--- src/rtl/trans_framer.sv ---
// Byte-stream framer: packs 16 bytes (MSB first) into 128-bit words, buffers them
// in a small FIFO and presents them on a valid/ack output register.
module trans_framer #(
  parameter int DEPTH   = 4,
  parameter int TIMEOUT = 1000
) (
  input  logic         clk,
  input  logic         rst_n,
  input  logic [7:0]   byte_i,
  input  logic         byte_valid_i,
  output logic         byte_ready_o,
  output logic [127:0] data_o,
  output logic         valid_o,
  input  logic         ack_i,
  output logic [15:0]  frame_cnt_o,
  output logic [15:0]  drop_cnt_o
);

  localparam int AW = $clog2(DEPTH);
  localparam int CW = AW + 1;
  localparam int TW = (TIMEOUT > 1) ? $clog2(TIMEOUT) : 1;

  typedef enum logic [1:0] {S_IDLE, S_COLLECT, S_PUSH} state_e;

  state_e         state_q, state_d;
  logic [3:0]     idx_q, idx_d;
  logic [TW-1:0]  idle_q, idle_d;
  logic [127:0]   shift_q, shift_d;
  logic [15:0]    frame_cnt_q, frame_cnt_d;
  logic [15:0]    drop_cnt_q, drop_cnt_d;
  logic [AW-1:0]  wr_ptr_q, wr_ptr_d;
  logic [AW-1:0]  rd_ptr_q, rd_ptr_d;
  logic [CW-1:0]  count_q, count_d;
  logic [127:0]   data_q, data_d;
  logic           valid_q, valid_d;
  logic [127:0]   mem_q [DEPTH];

  logic accept, full, empty, pop, wr_en;

  // Handshakes: a byte moves when byte_valid_i && byte_ready_o at a rising edge;
  // a word is consumed when valid_o && ack_i at a rising edge, ack_i otherwise ignored.
  assign byte_ready_o = (state_q != S_PUSH);
  assign accept       = byte_valid_i && byte_ready_o;
  assign full         = (count_q == CW'(DEPTH));
  assign empty        = (count_q == '0);
  assign pop          = (!valid_q || ack_i) && !empty;

  always_comb begin
    state_d     = state_q;
    idx_d       = idx_q;
    idle_d      = idle_q;
    shift_d     = shift_q;
    frame_cnt_d = frame_cnt_q;
    drop_cnt_d  = drop_cnt_q;
    wr_en       = 1'b0;
    case (state_q)
      S_IDLE: begin
        if (accept) begin
          shift_d[127:120] = byte_i;
          idx_d   = 4'd1;
          idle_d  = '0;
          state_d = S_COLLECT;
        end
      end
      S_COLLECT: begin
        if (accept) begin
          shift_d[{4'd15 - idx_q, 3'b000} +: 8] = byte_i;
          idx_d  = idx_q + 4'd1;
          idle_d = '0;
          if (idx_q == 4'd15) state_d = S_PUSH;
        end else if (TIMEOUT != 0) begin
          // The idle count reaching TIMEOUT-1 here makes this the TIMEOUT-th quiet cycle.
          if (idle_q == TW'(TIMEOUT - 1)) begin
            idle_d  = '0;
            state_d = S_IDLE;
            if (drop_cnt_q != 16'hFFFF) drop_cnt_d = drop_cnt_q + 16'd1;
          end else begin
            idle_d = idle_q + TW'(1);
          end
        end
      end
      S_PUSH: begin
        if (!full) begin
          wr_en   = 1'b1;
          state_d = S_IDLE;
          if (frame_cnt_q != 16'hFFFF) frame_cnt_d = frame_cnt_q + 16'd1;
        end
      end
      default: state_d = S_IDLE;
    endcase
  end

  always_comb begin
    wr_ptr_d = wr_en ? wr_ptr_q + AW'(1) : wr_ptr_q;
    rd_ptr_d = pop ? rd_ptr_q + AW'(1) : rd_ptr_q;
    count_d  = count_q;
    if (wr_en && !pop)      count_d = count_q + CW'(1);
    else if (!wr_en && pop) count_d = count_q - CW'(1);
    data_d  = data_q;
    valid_d = valid_q;
    if (pop) begin
      data_d  = mem_q[rd_ptr_q];
      valid_d = 1'b1;
    end else if (ack_i) begin
      valid_d = 1'b0;
    end
  end

  always_ff @(posedge clk) begin
    if (!rst_n) begin
      state_q     <= S_IDLE;
      idx_q       <= '0;
      idle_q      <= '0;
      shift_q     <= '0;
      frame_cnt_q <= '0;
      drop_cnt_q  <= '0;
      wr_ptr_q    <= '0;
      rd_ptr_q    <= '0;
      count_q     <= '0;
      data_q      <= '0;
      valid_q     <= 1'b0;
    end else begin
      state_q     <= state_d;
      idx_q       <= idx_d;
      idle_q      <= idle_d;
      shift_q     <= shift_d;
      frame_cnt_q <= frame_cnt_d;
      drop_cnt_q  <= drop_cnt_d;
      wr_ptr_q    <= wr_ptr_d;
      rd_ptr_q    <= rd_ptr_d;
      count_q     <= count_d;
      data_q      <= data_d;
      valid_q     <= valid_d;
    end
  end

  // Storage needs no reset: pointers and count define which entries are live.
  always_ff @(posedge clk) begin
    if (wr_en) mem_q[wr_ptr_q] <= shift_q;
  end

  assign data_o      = data_q;
  assign valid_o     = valid_q;
  assign frame_cnt_o = frame_cnt_q;
  assign drop_cnt_o  = drop_cnt_q;

endmodule

--- config.mk ---
export PLATFORM = asap7
export DESIGN_NAME = trans_framer
export DESIGN_NICKNAME = d
export VERILOG_FILES = /design/src/rtl/trans_framer.sv
export SDC_FILE = /design/constraint.sdc
export NUM_CORES = 1
export LEC_CHECK = 0
export ABC_CLOCK_PERIOD_IN_PS = 440
export BUFFER_PORTS_ARGS = -buffer_cell BUFx2_ASAP7_75t_R
export CORE_MARGIN = 1
export CORE_UTILIZATION = 60
export CORNER = BC
export DETAILED_ROUTE_END_ITERATION = 6
export GPL_TIMING_DRIVEN = 0
export PLACE_DENSITY = 0.81
export SYNTH_ARGS = -nofsm -noshare
export SYNTH_HDL_FRONTEND = slang
export SYNTH_SLANG_ARGS = --single-unit
export TNS_END_PERCENT = 1
--- constraint.sdc ---
# times in ps, capacitances in fF
create_clock -name clk -period 440 [get_ports clk]
set_clock_uncertainty 5 [all_clocks]
set_input_delay 0 -clock clk [delete_from_list [all_inputs] [get_ports clk]]
set_output_delay 0 -clock clk [all_outputs]
set_load 0.5 [all_outputs]
--- asap7_excerpts/config.mk ---
# From asap7/config.mk (excerpt)
# The design's config.mk overrides what is set with ?=.
export DONT_USE_CELLS          = *x1p*_ASAP7* *xp*_ASAP7*
export DONT_USE_CELLS          += SDF* ICG*
export IO_PLACER_H             ?= M4
export IO_PLACER_V             ?= M5
export PLACE_DENSITY ?= 0.60
export MIN_ROUTING_LAYER       ?= M2
export MIN_CLK_ROUTING_LAYER   ?= M4
export MAX_ROUTING_LAYER       ?= M7
--- asap7_excerpts/tech.lef ---
# From asap7/lef/asap7_tech_1x_201209.lef (excerpt)
LAYER M2
  TYPE ROUTING ;
  DIRECTION HORIZONTAL ;
  WIDTH 0.018 ;
  PITCH 0.045 0.036 ;
END M2
LAYER M3
  TYPE ROUTING ;
  DIRECTION VERTICAL ;
  PITCH 0.036 ;
  WIDTH 0.018 ;
END M3
LAYER M4
  TYPE ROUTING ;
  DIRECTION HORIZONTAL ;
  PITCH 0.048 ;
  WIDTH 0.024 ;
END M4
LAYER M5
  TYPE ROUTING ;
  DIRECTION VERTICAL ;
  PITCH 0.048 ;
  WIDTH 0.024 ;
END M5
LAYER M6
  TYPE ROUTING ;
  DIRECTION HORIZONTAL ;
  PITCH 0.064 ;
  WIDTH 0.032 ;
END M6
LAYER M7
  TYPE ROUTING ;
  DIRECTION VERTICAL ;
  PITCH 0.064 ;
  WIDTH 0.032 ;
  TYPE ROUTING ;
  DIRECTION VERTICAL ;
END M7
# From asap7/lef/asap7sc7p5t_28_R_1x_220121a.lef (excerpt)
SITE asap7sc7p5t
  CLASS CORE ;
  SIZE 0.054 BY 0.270 ;
END asap7sc7p5t
--- asap7_excerpts/setRC.tcl ---
# From asap7/setRC.tcl (excerpt)
# kohm/um and fF/um, for estimates until the routed wires are extracted.
set_layer_rc -layer M2 -resistance 4.62311E-02 -capacitance 1.84542E-01
set_layer_rc -layer M3 -resistance 3.63251E-02 -capacitance 1.53955E-01
set_layer_rc -layer M4 -resistance 2.03083E-02 -capacitance 1.89434E-01
set_layer_rc -layer M5 -resistance 1.93005E-02 -capacitance 1.71593E-01
set_layer_rc -layer M6 -resistance 1.18619E-02 -capacitance 1.76146E-01
set_layer_rc -layer M7 -resistance 1.25311E-02 -capacitance 1.47030E-01
set_wire_rc -signal -resistance 3.23151E-02 -capacitance 1.73323E-01
set_wire_rc -clock -resistance 5.13971E-02 -capacitance 1.44549E-01
--- asap7_excerpts/cells.lib ---
/* An excerpt, not the whole library; the values are those that the flow read. It holds, for a
   selection of cell families, the type with the most instances after synthesis of the first run. It
   also covers part of the worst setup path after synthesis of the first run. Some of that path's
   arcs have their delay table, in full. All files have the units and conditions of the first. Other
   cells, attributes and tables are omitted. */
/* asap7/lib/NLDM/asap7sc7p5t_AO_RVT_FF_nldm_211120.lib.gz */
library (asap7sc7p5t_AO_RVT_FF_nldm_211120) {
  delay_model : table_lookup;
  capacitive_load_unit (1,ff);
  leakage_power_unit : "1pW";
  time_unit : "1ps";
  voltage_unit : "1V";
  nom_temperature : 0;
  nom_voltage : 0.77;
  operating_conditions (PVT_0P77V_0C) {
    process : 1;
    temperature : 0;
    voltage : 0.77;
  }
  lu_table_template (delay_template_7x7_x1) {
    variable_1 : input_net_transition;
    variable_2 : total_output_net_capacitance;
  }
  cell (AOI21x1_ASAP7_75t_R) {
    area : 0.11664;
    pin (Y) {
      direction : output;
      function : "(!A1 * !B) + (!A2 * !B)";
      timing () {
        related_pin : "A1";
        timing_sense : negative_unate;
        timing_type : combinational;
        cell_rise (delay_template_7x7_x1) {
          index_1 ("5, 10, 20, 40, 80, 160, 320");
          index_2 ("0.36, 0.72, 1.44, 2.88, 5.76, 11.52, 23.04");
          values ( \
            "5.96814, 7.00437, 8.97875, 12.7661, 20.1556, 34.7842, 63.9627", \
            "6.90835, 8.06032, 10.0689, 13.8955, 21.3279, 36.0135, 65.1987", \
            "8.19471, 9.52115, 11.8893, 16.1288, 23.6446, 38.3999, 67.5834", \
            "10.0914, 11.7436, 14.5985, 19.5889, 28.0893, 42.9824, 72.2318", \
            "12.8026, 14.9031, 18.5292, 24.7752, 35.0048, 51.9836, 82.2085", \
            "16.9301, 19.694, 24.4606, 32.3027, 45.0723, 65.3918, 100.019", \
            "23.0616, 26.7893, 33.0203, 43.1364, 59.5542, 85.3671, 126.967" \
          );
        }
      }
    }
    pin (A1) {
      direction : input;
      capacitance : 1.23979;
      rise_capacitance : 1.22328;
      fall_capacitance : 1.23979;
    }
    pin (A2) {
      direction : input;
      capacitance : 1.08977;
      rise_capacitance : 1.08884;
      fall_capacitance : 1.08977;
    }
    pin (B) {
      direction : input;
      capacitance : 1.24162;
      rise_capacitance : 1.24162;
      fall_capacitance : 1.23913;
    }
  }
}
/* asap7/lib/NLDM/asap7sc7p5t_INVBUF_RVT_FF_nldm_220122.lib.gz */
library (asap7sc7p5t_INVBUF_RVT_FF_nldm_211120) {
  cell (INVx1_ASAP7_75t_R) {
    area : 0.04374;
    leakage_power () {
      value : 32.6162;
    }
    pin (Y) {
      direction : output;
      function : "!A";
    }
    pin (A) {
      direction : input;
      capacitance : 0.683716;
      rise_capacitance : 0.683678;
      fall_capacitance : 0.683716;
    }
  }
}
/* asap7/lib/NLDM/asap7sc7p5t_OA_RVT_FF_nldm_211120.lib.gz */
library (asap7sc7p5t_OA_RVT_FF_nldm_211120) {
  cell (OA21x2_ASAP7_75t_R) {
    area : 0.10206;
    leakage_power () {
      value : 118.393;
    }
    pin (Y) {
      direction : output;
      function : "(A1 * B) + (A2 * B)";
    }
    pin (A1) {
      direction : input;
      capacitance : 0.618357;
      rise_capacitance : 0.61012;
      fall_capacitance : 0.618357;
    }
    pin (A2) {
      direction : input;
      capacitance : 0.64849;
      rise_capacitance : 0.64849;
      fall_capacitance : 0.648421;
    }
    pin (B) {
      direction : input;
      capacitance : 0.636321;
      rise_capacitance : 0.636321;
      fall_capacitance : 0.629252;
    }
  }
}
/* asap7/lib/NLDM/asap7sc7p5t_SIMPLE_RVT_FF_nldm_211120.lib.gz */
library (asap7sc7p5t_SIMPLE_RVT_FF_nldm_250407) {
  lu_table_template (delay_template_7x7) {
    variable_1 : input_net_transition;
    variable_2 : total_output_net_capacitance;
  }
  cell (AND2x2_ASAP7_75t_R) {
    area : 0.08748;
    cell_leakage_power : 91.3895;
    leakage_power () {
      value : 91.3895;
    }
    pin (Y) {
      direction : output;
      function : "(A * B)";
    }
    pin (A) {
      direction : input;
      capacitance : 0.565527;
      rise_capacitance : 0.565527;
      fall_capacitance : 0.554236;
    }
    pin (B) {
      direction : input;
      capacitance : 0.577011;
      rise_capacitance : 0.576139;
      fall_capacitance : 0.577011;
    }
  }
  cell (AND3x1_ASAP7_75t_R) {
    area : 0.08748;
    pin (Y) {
      direction : output;
      function : "(A * B * C)";
      timing () {
        related_pin : "C";
        timing_sense : positive_unate;
        timing_type : combinational;
        cell_fall (delay_template_7x7) {
          index_1 ("5, 10, 20, 40, 80, 160, 320");
          index_2 ("0.72, 1.44, 2.88, 5.76, 11.52, 23.04, 46.08");
          values ( \
            "11.4215, 13.3751, 16.9057, 23.6723, 37.0274, 63.6743, 116.904", \
            "13.1027, 15.0537, 18.5917, 25.3606, 38.7264, 65.3638, 118.613", \
            "15.9746, 17.9579, 21.5274, 28.2997, 41.6746, 68.3109, 121.508", \
            "20.0091, 22.0642, 25.6933, 32.5355, 45.9396, 72.5796, 125.792", \
            "25.5281, 27.711, 31.4229, 38.2771, 51.6962, 78.3985, 131.616", \
            "33.1798, 35.5966, 39.5165, 46.4319, 59.8208, 86.5019, 139.816", \
            "44.1841, 46.9954, 51.2825, 58.402, 71.8316, 98.5371, 151.861" \
          );
        }
      }
    }
    pin (A) {
      direction : input;
      capacitance : 0.653322;
      rise_capacitance : 0.652422;
      fall_capacitance : 0.653322;
    }
    pin (B) {
      direction : input;
      capacitance : 0.612447;
      rise_capacitance : 0.612447;
      fall_capacitance : 0.601276;
    }
    pin (C) {
      direction : input;
      capacitance : 0.645417;
      rise_capacitance : 0.645417;
      fall_capacitance : 0.633478;
    }
  }
  cell (NAND2x1_ASAP7_75t_R) {
    area : 0.08748;
    cell_leakage_power : 73.0228;
    leakage_power () {
      value : 73.0228;
    }
    pin (Y) {
      direction : output;
      function : "(!A) + (!B)";
    }
    pin (A) {
      direction : input;
      capacitance : 1.07898;
      rise_capacitance : 1.07898;
      fall_capacitance : 1.04531;
    }
    pin (B) {
      direction : input;
      capacitance : 1.08055;
      rise_capacitance : 1.07894;
      fall_capacitance : 1.08055;
    }
  }
  cell (OR2x2_ASAP7_75t_R) {
    area : 0.08748;
    pin (Y) {
      direction : output;
      function : "(A) + (B)";
      timing () {
        related_pin : "B";
        timing_sense : positive_unate;
        timing_type : combinational;
        cell_fall (delay_template_7x7) {
          index_1 ("5, 10, 20, 40, 80, 160, 320");
          index_2 ("1.44, 2.88, 5.76, 11.52, 23.04, 46.08, 92.16");
          values ( \
            "16.225, 18.6723, 22.7741, 29.9902, 43.6245, 70.4818, 124.008", \
            "17.7157, 20.1673, 24.2669, 31.485, 45.1278, 71.9987, 125.53", \
            "20.7449, 23.1828, 27.2918, 34.5244, 48.1613, 75.0262, 128.562", \
            "25.3558, 27.8826, 32.067, 39.4018, 53.0628, 79.912, 133.431", \
            "31.7211, 34.3749, 38.662, 46.0449, 59.873, 86.7579, 140.292", \
            "40.5492, 43.4688, 47.965, 55.4839, 69.2089, 96.2105, 149.902", \
            "53.1257, 56.3535, 61.3534, 69.1992, 83.0302, 109.82, 163.451" \
          );
        }
      }
    }
    pin (A) {
      direction : input;
      capacitance : 0.574119;
      rise_capacitance : 0.561511;
      fall_capacitance : 0.574119;
    }
    pin (B) {
      direction : input;
      capacitance : 0.572042;
      rise_capacitance : 0.572042;
      fall_capacitance : 0.571471;
    }
  }
}
/* asap7/lib/NLDM/asap7sc7p5t_SEQ_RVT_FF_nldm_220123.lib */
library (asap7sc7p5t_SEQ_RVT_FF_nldm_220123) {
  cell (DFFHQNx1_ASAP7_75t_R) {
    area : 0.2916;
    leakage_power () {
      value : 150.698;
    }
    pin (QN) {
      direction : output;
      function : "IQN";
    }
    pin (CLK) {
      direction : input;
      capacitance : 0.52201;
      rise_capacitance : 0.517449;
      fall_capacitance : 0.52201;
    }
    pin (D) {
      direction : input;
      capacitance : 0.62135;
      rise_capacitance : 0.62135;
      fall_capacitance : 0.619256;
    }
    ff (IQN,IQNN) {
      clocked_on : "CLK";
      next_state : "!D";
    }
  }
}
# --- Word level (Yosys, flattened, before mapping) ---
# Memory sizes are Yosys's and may differ from the RTL's. A register that Yosys moved wholly into a read port is not among the register bits.
# Index checks and enable logic that the tools add are counted.
totals:
  n_memories: 1
  wordCells: 85
  reg_bits: 184
  output_inout_bits: 162
  mem_bits_rw: 512
mem_list:
  columns: ["name", "words", "word_bits", "rd", "rd_clocked_by_memory_dff", "write_ports", "line_no", "text"]
  rows:
  - ["mem_q", 4, 128, 1, 1, 1, "36", "logic [127:0] mem_q [DEPTH];"]
classes:
  mux: 25
  n_reduce_logical: 21
  add_sub_neg: 10
  bitwise: 2
  n_eq_ne: 13
  n_shift: 2
ops:
  columns: ["op", "n"]
  rows:
  - ["$bwmux W128", 1]
  - ["$mux W128", 1]
  - ["$shift A8 B9 Y128 const A", 1]
  - ["$shiftx A8 B9 Y128", 1]
  - ["$add A16 B1 Y16 const B", 2]
  - ["$ne A16 B16 Y1 const B", 2]
  - ["$mux W10", 3]
  - ["$pmux W10 S2", 1]
  - ["$pmux W8 S2", 1]
  - ["$add A10 B1 Y10 const B", 1]
  - ["$eq A10 B10 Y1 const B", 1]
  - ["$mux W2", 5]
  - ["$neg A7 Y9", 1]
  - ["$mux W4", 2]
  - ["$mux W8", 1]
  - ["$ne A2 B2 Y1 const B", 4]
  - ["$pmux W4 S2", 1]
  - ["$reduce_and A4 Y1", 2]
  - ["$mux W1", 6]
  - ["$mux W3", 2]
  - ["$ne A3 B3 Y1 const B", 2]
  - ["$pmux W2 S3", 1]
  - ["$reduce_and A3 Y1", 2]
  - ["$reduce_bool A2 Y1", 3]
  - ["other kinds (16)", 26]

# --- Longest topological paths before layout ---
# Gate-level depths: netlist of the first run.
depth:
  ltp_word: 7
  mapped_depth: 11

# --- Least setup slack after synthesis of the first run ---
# No wires, ideal clock.
synth_path:
  kind: "flip-flop to flip-flop"
  startpoint: "reg count_q[1]"
  endpoint: "reg count_q[2]"
  arrival_time_ps: 239.8
  stages_incl_launch_ff: 12
  period_less_slack_ps: 258.8
  setup_ps: 14.0
  setup_slack_ps: 181.2
  required_ps: 421.0
  path_cell_list: "DFFHQNx1 > AND3x1 > OR2x2 > BUFx2 > BUFx2 > BUFx2 > AND2x2 > FAx1 > INVx1 > AND3x1 > OR3x1 > AOI21x1"
synth_between:
  elab_chain_cells: 6
  word_cells_on_any_way: 15
  classes_between: "add/sub: 2; eq/ne: 1; mux: 4; reduce/logical: 8"
synth_lines:
  columns: ["element", "line_no", "text"]
  rows:
  - ["start: declaration", "33", "logic [CW-1:0] count_q, count_d;"]
  - ["start signal: assignment", "131", "count_q <= count_d;"]
  - ["$eq A3 B3 Y1 / $logic_not A3 Y1 (equally long branches)", "44, 45", null]
  - ["$mux W1 / $logic_not A1 Y1 (equally long branches)", "83, 46", null]
  - ["$mux W1 / $logic_and A1 B1 Y1 (equally long branches)", "56, 46", null]
  - ["$logic_not A1 Y1 (on tied branches)", "98, 97", null]
  - ["$logic_and A1 B1 Y1 (on tied branches)", "98, 97", null]
  - ["$reduce_bool A2 Y1 (no line) / $mux W3 (equally long branches)", null, null]
# Several ways; a longest one is shown, not always the timed one. The select of a mux whose other input is x is not followed.
# A chain may end at the register's enable or synchronous reset.

# --- Worst setup path in the final report of the first run ---
layout_path:
  startpoint: "reg count_q[0]"
  endpoint: "reg count_q[2]"
# The elaborated chain is that of the path after synthesis.

# --- Use of the excerpt's cells after synthesis of the first run ---
synth_cells_by_type:
  columns: ["lib_cell", "n", "total_area_um2"]
  rows:
  - ["DFFHQNx1", 824, 240.278]
  - ["NAND2x1", 607, 53.100]
  - ["INVx1", 400, 17.496]
  - ["OA21x2", 394, 40.212]
  - ["AND2x2", 339, 29.656]
  - ["AOI21x1", 280, 32.659]
  - ["AND3x1", 80, 6.998]
  - ["OR2x2", 16, 1.400]
  - ["types not in the excerpt (26)", 1006, 98.532]
  - ["all cells", 3946, 520.331]

# --- Cell delays on the worst setup path before layout of the first run ---
# No wires, ideal clock.
synth_path_start:
  kind: "flip-flop to flip-flop"
  launch_clock_arrival_ps: 0.0
synth_path_arcs:
  columns: ["lib_cell", "pins", "edges", "input_transition_ps", "fanout", "output_load_fF", "cell_delay_ps"]
  rows:
  - ["DFFHQNx1", "CLK -> QN", "rise -> fall", 0.0, 4, 4.50, 45.0]
  - ["AND3x1", "C -> Y", "fall -> fall", 32.3, 3, 2.36, 22.8]
  - ["OR2x2", "B -> Y", "fall -> fall", 14.3, 1, 0.58, 17.5]
  - ["BUFx2", "A -> Y", "fall -> fall", 6.0, 6, 3.99, 17.4]
  - ["BUFx2", "A -> Y", "fall -> fall", 13.1, 10, 5.82, 22.1]
  - ["BUFx2", "A -> Y", "fall -> fall", 17.5, 10, 6.73, 24.5]
  - ["AND2x2", "B -> Y", "fall -> fall", 19.7, 1, 1.65, 19.0]
  - ["FAx1", "CI -> CON", "fall -> rise", 8.1, 2, 1.34, 17.7]
  - ["INVx1", "A -> Y", "rise -> fall", 34.6, 1, 0.65, 8.5]
  - ["AND3x1", "A -> Y", "fall -> fall", 10.6, 2, 1.73, 14.6]
  - ["OR3x1", "C -> Y", "fall -> fall", 11.0, 1, 1.24, 22.7]
  - ["AOI21x1", "A1 -> Y", "fall -> rise", 11.5, 1, 0.62, 8.0]
synth_capture:
  arrival_time_ps: 239.8
  required_ps: 421.0
  setup_slack_ps: 181.2

==> flow_summary.json, run 1 <==
{
  "outcome": "completed",
  "synth.top_cell.area_share": 0.4618,
  "synthAdderAreaFrac": 0.0003923,
  "crit_top_cell": "BUFx2",
  "syn_nets": 3959,
  "grt_pass1_vias": 31387,
  "gr-usage-all-layers": 0.1489,
  "synth_compound_area_frac": 0.2435,
  "drv_slew": 0,
  "post_cts_resized": 0,
  "synth_area_leaders": "DFFHQNx1 46%, NAND2x1 10%, OA21x2 7.7%",
  "yosysTopAreaCell": "DFFHQNx1",
  "min_path_type": "in2reg",
  "gp_congestion": 0.6135,
  "pwr-share-seq": 0.409,
  "wl_per_cell_um": 2.799,
  "wl_m3_um": 6042,
  "ant_nets": 0,
  "clk_pin_slew_ps": 16,
  "drc": 0,
  "reg2reg_slack_ps": 124,
  "netSwitchingFraction": 0.3148,
  "hold_path.startpoint": "rst_n",
  "rows": 108,
  "num-fill-cells": 4457,
  "holdPathEnd": "data_o[94]",
  "yosys.area_share.simple": 0.2129,
  "ir_drop_mv": 5.060,
  "cts.sinks": 824,
  "end_kind": "flip-flop",
  "m2Wirelength_um": 4468,
  "io-pin-count": 174,
  "postSynthCellCount": 3946,
  "synth_xor_area_frac": 0.003390,
  "cp.required_ps": 497,
  "m4WireLength_um": 1866,
  "place.detailed.hpwl_um": 8947,
  "htree_num_levels": 2,
  "r2r_cells": 11,
  "drt-initial-drc-count": 905,
  "grt_max_degree": 28,
  "port_buffers": 171,
  "slowest_stage": "DFFHQNx1",
  "rsz0062_at_grt": "false",
  "dr.pass1.iters": 4,
  "tritoncts": "done",
  "ys_types": 34,
  "root_buffer": "BUFx8",
  "antenna_cells": 0,
  "max_slew_margin": 0.7620,
  "power_frac_comb": 0.332,
  "p_sw_mw": 2.520,
  "hold_depth": 4,
  "leakage_nw": 412.5,
  "yosysSeqAreaShare": 0.4618,
  "pwr-share-clk": 0.259,
  "syn_to_final_growth_pct": 8.084,
  "finish.utilization": 0.6565,
  "timing.rr.end": "count_q[2]",
  "finalCritPeriodShare": 0.7174,
  "async_reset_ff_frac": 0,
  "fin_crit_ps": 315.7,
  "internal-power_mw": 5.484,
  "worst_pin_slew_ps": 76.17,
  "overflow": 0,
  "fp.dieArea_um2": 989.0,
  "die_w_um": 31.45,
  "synth_comb_area_leader": "compound AO/OA/AOI/OAI gates",
  "path_cells": "AND3x1, OR2x2, BUFx2, BUFx2, BUFx2, AND2x2, FAx1, INVx1, AND3x1, OR3x1, AOI21x1",
  "cts_hold_buf": 54,
  "critPathMaxStageDelay_ps": 50,
  "die_height_um": 31.45,
  "setup_viol": 0,
  "cts_buffers": 41,
  "synth_seq_cells": 824,
  "syn_area_per_cell_um2": 0.1319,
  "drv_cap": 0,
  "synth_area_um2": 520.3,
  "synthFlopType": "DFFHQNx1",
  "ys_warn_count": 1,
  "startpoint_type": "flip-flop",
  "routed_via_density": 8.065,
  "cts_max_path_buffers": 3,
  "core-area_um2": 856.6,
  "cts_setup_buffers": 0,
  "start_util": 0.6074,
  "critical_path_class": "reg2reg",
  "worstReg2RegStart": "count_q[0]",
  "grt_pass1_wl_um": 18420,
  "clk_latency_ps": 77,
  "num_vias": 36423,
  "arrival_ps": 373,
  "p_per_area_nw_per_um2": 14230,
  "layout-drive-gt1-share": 0.3995,
  "finalSetupTns_ps": 0,
  "routed_wl_um": 12640,
  "layout.nets": 4227,
  "cp_max_fo": 10,
  "hold_violations": 0,
  "fmax_ghz": 3.168
}
per-stage QoR:
| stage | power (mW) | cells | setup slack [ps] | cell area, um^2 | hold slack (ps) |
|---|---|---|---|---|---|
| floorplan | 5.350 | 3946 | 181.2 | 520.3 | 8.819 |
| global placement | 5.983 | 4388 | 134.6 | 540.7 | 25.12 |
| detailed placement | 5.992 | 4388 | 132.8 | 540.7 | 25.16 |
| CTS | 7.978 | 4516 | 128.8 | 562.4 | 0.5097 |
| global route | 8.157 | 4516 | 119.7 | 562.4 | 3.380 |
| finish | 8.004 | 4516 | 124.3 | 562.4 | 5.263 |
flip-flops by register name, indices dropped and copies added, names as in the netlist, 3 cells and up:
| signal | cells |
|---|---|
| idle_q | 10 |
| count_q | 3 |
| data_o | 128 |
| mem_q | 512 |
| drop_cnt_o | 16 |
| idx_q | 4 |
| shift_q | 128 |
| frame_cnt_o | 16 |
power by group through the flow:
stage               Sequential (mW)  Combinational (mW)  Clock, mW
CTS                            3.28                2.63       2.06
global route                   3.28                2.74       2.14
floorplan                      3.37                1.98          0
detailed placement             3.38                2.61          0
global placement               3.38                2.60          0
finish                         3.28                2.65       2.07
logic make-up (layout without fill, tap and decap cells):
group           after synthesis  count (layout)
fa+ha+maj                     1               1
buf+inv                     707            1006
xor+xnor                     11              11
flops                       824             824
compound gates             1159            1159
simple gates               1244            1244
final cells by class:
| class | instances | area, um^2 | share of cell area |
|---|---|---|---|
| buffer | 307 | 23.12 | 0.04112 |
| tap | 271 | 7.902 | 0.01405 |
| clock buffer | 61 | 16.42 | 0.02919 |
| inverter | 400 | 17.50 | 0.03111 |
| sequential | 824 | 240.3 | 0.4272 |
| clock inverter | 13 | 1.341 | 0.002385 |
| timing repair buffer | 225 | 16.40 | 0.02917 |
| multi-input combinational | 2415 | 239.4 | 0.4257 |
cell usage in the layout (no fill, tap or decap), types with 3 or more instances in the layout:
cell,n
AND2x2,339
AND3x1,80
AND4x1,36
AO21x1,116
AOI21x1,280
BUFx12,4
BUFx16f,38
BUFx2,499
BUFx24,3
BUFx3,32
BUFx4f,10
BUFx8,5
DFFHQNx1,824
INVx1,400
INVx3,9
NAND2x1,607
NOR2x1,23
NOR3x1,11
OA211x2,321
OA21x2,394
OAI21x1,39
OR2x2,16
OR3x1,102
OR3x2,3
OR4x1,17
OR5x1,6
XNOR2x2,7
XOR2x2,4
critical path, delay by kind of cell (launching register included):
family	cells	cell delay (ps)
compound gates	1	8
fa+ha+maj	1	20
simple gates	5	110
buf+inv	4	100
flops	1	50
cell usage after synthesis (all sizes together) (6+ instances only):
cell type  instances
DFFHQN           824
NAND2            607
INV              400
OA21             394
AND2             339
OA211            321
BUF              307
AOI21            280
AO21             116
OR3              105
AND3              80
OAI21             39
AND4              36
NOR2              23
OR4               19
OR2               16
NOR3              11
XNOR2              7
OR5                6
worst max-delay path by stage:
stage,from,to,slack [ps],cells past startpoint
finish,count_q[0],count_q[2],124,11
global route,count_q[0],count_q[2],120,11
CTS,count_q[0],count_q[2],129,11
detailed placement,count_q[1],count_q[2],133,11
global placement,count_q[1],count_q[2],135,11
floorplan,count_q[1],count_q[2],181,11
routing by layer:
| layer | vias up | part of all wire | global-route usage |
|---|---|---|---|
| M7 | - | 0 | 0 |
| M6 | 2 | 0.00055 | 0 |
| M5 | 9 | 0.020 | 0.02049 |
| M4 | 241 | 0.15 | 0.04623 |
| M3 | 2691 | 0.48 | 0.3001 |
| M2 | 19968 | 0.35 | 0.3592 |
| M1 | 13512 | - | - |
No activity file was read; power rests on OpenSTA's default activity.
==> run 2: changes to the inputs <==
Settings changed: ABC_CLOCK_PERIOD_IN_PS 440 to 307.
Clock period 440 ps to 307 ps, I/O delays scaled along.
==> flow_summary.json, run 2 (same netlist as run 1, synthesis figures left out) <==
{
  "finish.utilization": 0.6565,
  "port_buffers": 171,
  "fin_ws_ps": 7.953,
  "arrival_ps": 362,
  "grt_max_degree": 28,
  "htree_num_levels": 2,
  "fin_crit_ps": 299.0,
  "place_ws_ps": -0.2270,
  "leakage_nw": 412.5,
  "overflow": 0,
  "p_per_area_nw_per_um2": 20400,
  "power.total_mw": 11.47,
  "drv_slew": 0,
  "tritoncts": "done",
  "min_path_type": "in2reg",
  "layout.nets": 4226,
  "setup_viol": 0,
  "io-pin-count": 174,
  "drc": 0,
  "die_w_um": 31.45,
  "gp_congestion": 0.6135,
  "num_vias": 36453,
  "hold_violations": 0,
  "layout.cells.non_filler": 4515,
  "clk_latency_ps": 78,
  "core-area_um2": 856.6,
  "fp.dieArea_um2": 989.0,
  "drt-initial-drc-count": 906,
  "die_height_um": 31.45,
  "root_buffer": "BUFx8",
  "layout_commonest_cell": "DFFHQNx1",
  "cts_buffers": 41,
  "start_util": 0.6074,
  "grt_pass1_wl_um": 18410,
  "max_slew_margin": 0.7025,
  "rsz0062_at_grt": "false",
  "largest_reg_flops": 512,
  "cp.required_ps": 370,
  "dr.pass1.iters": 6,
  "worst_pin_slew_ps": 95.21,
  "place.detailed.hpwl_um": 8947,
  "clk_pin_slew_ps": 17,
  "rows": 108,
  "routed_via_density": 8.074,
  "grt_pass1_vias": 31367,
  "antenna_cells": 0,
  "cp_max_fo": 15,
  "wl_per_cell_um": 2.797,
  "dpl.cell_count": 4388,
  "gr-usage-all-layers": 0.1489,
  "finalCritPeriodShare": 0.9741,
  "cts_setup_buffers": 0,
  "outcome": "completed",
  "fmax_ghz": 3.344,
  "ant_nets": 0,
  "cts.sinks": 824,
  "routed_wl_um": 12630,
  "syn_to_final_growth_pct": 8.081,
  "layout_common_cells": "824 x DFFHQNx1, 607 x NAND2x1, 498 x BUFx2",
  "end_kind": "flip-flop",
  "startpoint_type": "flip-flop",
  "ir_drop_mv": 7.309,
  "regMostFlops": "mem_q",
  "critical_path_class": "reg2reg",
  "layout-drive-gt1-share": 0.3996,
  "drv_cap": 0,
  "cts_max_path_buffers": 3
}
[run 2: timing repair]
action	CTS	global route
hold buffers	54	0
gates resized for setup	0	1
endpoints found under the setup margin	1	47
endpoints found under the hold margin	187	0
[run 2: area by class of cell]
cell class	instances	area, um^2
plain buffers	306	23.05
clock buffers	61	16.42
clock inverters	13	1.341
fillers	4453	294.2
inverters	400	17.50
multi-input cells	2415	239.5
flip-flops and latches	824	240.3
well taps	271	7.902
repair buffers	225	16.40
[run 2: worst max-delay path, stage by stage (launching register included)]
cell	delay, ps
DFFHQNx1	51
AND3x1	35
OR2x2	20
BUFx2	36
NOR2x2	37
BUFx2	34
OA211x2	34
OA21x2	17
[run 2: where the power goes]
group / switching (mW) / leakage (nW) / internal (mW) / total, mW
combinational: 2.04 / 273 / 1.76 / 3.81
clock: 1.45 / 17.1 / 1.52 / 2.97
sequential: 0.124 / 123 / 4.57 / 4.70
total: 3.61 / 412 / 7.86 / 11.5
[run 2: worst paths after layout]
path                     start           end  slack [ps]  depth (start not counted)
hold reg to reg   mem_q[1][12]  mem_q[1][12]          30                          1
setup / recovery    count_q[0]    data_o[30]           8                          7
hold / removal           rst_n    data_o[94]           4                          4
setup reg to reg    count_q[0]    data_o[30]           8                          7
[run 2: stage by stage]
step	setup TNS, ps	hold slack [ps]	area [um^2]
finish	0	3.806	562.4
global route	0	3.833	562.4
CTS	0	0.5097	562.3
detailed placement	-0.2270	25.16	540.7
global placement	0	25.12	540.7
floorplan	0	8.819	520.3
[run 2: routing by layer]
| layer | vias up | wire (um) | part of all wire | global-route usage |
|---|---|---|---|---|
| M7 | - | 0 | 0 | 0 |
| M6 | 0 | 2 | 0.00016 | 0 |
| M5 | 4 | 244 | 0.019 | 0.02017 |
| M4 | 262 | 1845 | 0.15 | 0.04677 |
| M3 | 2657 | 6035 | 0.48 | 0.3002 |
| M2 | 20020 | 4500 | 0.36 | 0.3586 |
| M1 | 13510 | - | - | - |
==> run 3: changes to the inputs <==
Settings changed: GPL_TIMING_DRIVEN 0 to unset.
==> flow_summary.json, run 3 (same netlist as run 1, synthesis figures left out) <==
{
  "timing.rr.end": "mem_q[3][58]",
  "setup_viol": 0,
  "grt_max_degree": 86,
  "gr-usage-all-layers": 0.1265,
  "htree_num_levels": 2,
  "start_util": 0.6074,
  "dr.pass1.iters": 4,
  "finalCritPeriodShare": 0.8778,
  "min_path_type": "in2reg",
  "critical_path_class": "reg2reg",
  "regMostFlops": "mem_q",
  "cts_max_path_buffers": 3,
  "ir_drop_mv": 8.016,
  "r2r_cells": 6,
  "place.detailed.hpwl_um": 6550,
  "drv_cap": 0,
  "largest_reg_flops": 512,
  "rsz0062_at_grt": "false",
  "place_ws_ps": 51.49,
  "drv_slew": 0,
  "grt_pass1_wl_um": 16320,
  "arrival_ps": 327,
  "cp_max_fo": 35,
  "post_cts_resized": 0,
  "layout_common_cells": "822 x DFFHQNx1, 607 x NAND2x1, 399 x INVx1",
  "fin_ws_ps": 37.52,
  "startpoint_type": "flip-flop",
  "die_w_um": 31.45,
  "grt_pass1_vias": 29901,
  "m4WireLength_um": 1301,
  "cp.required_ps": 364,
  "root_buffer": "BUFx8",
  "routed_via_density": 8.005,
  "cts.sinks": 824,
  "worstReg2RegStart": "count_q[1]",
  "ant_nets": 0,
  "leakage_nw": 406.0,
  "syn_to_final_growth_pct": 6.142,
  "drc": 0,
  "fp.dieArea_um2": 989.0,
  "fmax_ghz": 3.711,
  "p_per_area_nw_per_um2": 20480,
  "cts_buffers": 42,
  "fin_crit_ps": 269.5,
  "layout.nets": 4007,
  "layout_commonest_cell": "DFFHQNx1",
  "die_height_um": 31.45,
  "clk_latency_ps": 77,
  "rows": 108,
  "port_buffers": 173,
  "clk_pin_slew_ps": 16,
  "max_slew_margin": 0.5735,
  "layout-drive-gt1-share": 0.3698,
  "core-area_um2": 856.6,
  "gp_congestion": 0.5699,
  "worst_pin_slew_ps": 136.5,
  "end_kind": "flip-flop",
  "hold_violations": 0,
  "m2Wirelength_um": 4080,
  "num_vias": 34406,
  "hold_depth": 6,
  "overflow": 0,
  "wl_m3_um": 5152,
  "reg2reg_slack_ps": 38,
  "finalSetupTns_ps": 0,
  "drt-initial-drc-count": 727,
  "power.total_mw": 11.31,
  "hold_path.startpoint": "rst_n",
  "outcome": "completed",
  "wl_per_cell_um": 2.490,
  "tritoncts": "done",
  "holdPathEnd": "data_o[63]",
  "io-pin-count": 174,
  "antenna_cells": 0,
  "routed_wl_um": 10700
}
[run 3: cell types whose count changed in the layout (fill, tap and decap cells not counted), sizes merged]
cell,before,now
BUF,592,376
INV,412,410
CKINVDC,1,2
[run 3: per-layer routing]
metal,track usage,part of all wire
M2,0.3174,0.38
M3,0.2583,0.48
M4,0.02468,0.12
M5,0.01410,0.016
M6,0,0.00028
M7,0,0
[run 3: how the worst max path moves through the flow]
stage                from           end  slack [ps]
3_5_place_dp   count_q[1]  mem_q[3][58]          51
4_1_cts        count_q[1]  mem_q[3][27]          51
2_1_floorplan  count_q[1]    count_q[2]          48
3_3_place_gp   count_q[1]  mem_q[3][58]          55
6_report       count_q[1]  mem_q[3][58]          38
5_1_grt        count_q[1]  mem_q[3][58]          34
[run 3: metrics by stage]
stage	util	hold slack, ps	cells	area, um^2
floorplan	-	8.819	3946	520.3
global placement	0.6173	29.59	4163	528.7
detailed placement	0.6173	30.10	4163	528.7
CTS	0.6447	1.792	4298	552.3
global route	0.6447	0.9358	4298	552.3
finish	0.6447	5.450	4298	552.3
[run 3: power breakdown]
group	total [mW]	switching, mW	internal (mW)
sequential	4.72	0.146	4.58
combinational	3.47	1.80	1.67
clock	3.11	1.46	1.66
[run 3: worst max-delay path: stages, from the launching register on]
cell and delay [ps]:
DFFHQNx1 52, AND2x2 24, AOI211x1 32, AND3x4 56, BUFx6f 31, AND2x2 22
AOI21x1 8
[run 3: repair_timing]
action | CTS | global route
hold buffers | 58 | 0
endpoints found under the hold margin | 195 | 0
setup endpoints to repair | 0 | 0
setup buffers | 0 | 0
[run 3: cell type report]
cell class,instances,area (um^2)
Tap cell,271,7.902
Timing Repair Buffer,311,27.09
Sequential cell,824,240.3
Inverter,400,17.53
Clock inverter,12,1.516
Fill cell,4256,304.3
Multi-Input combinational cell,2415,240.1
Clock buffer,65,17.80
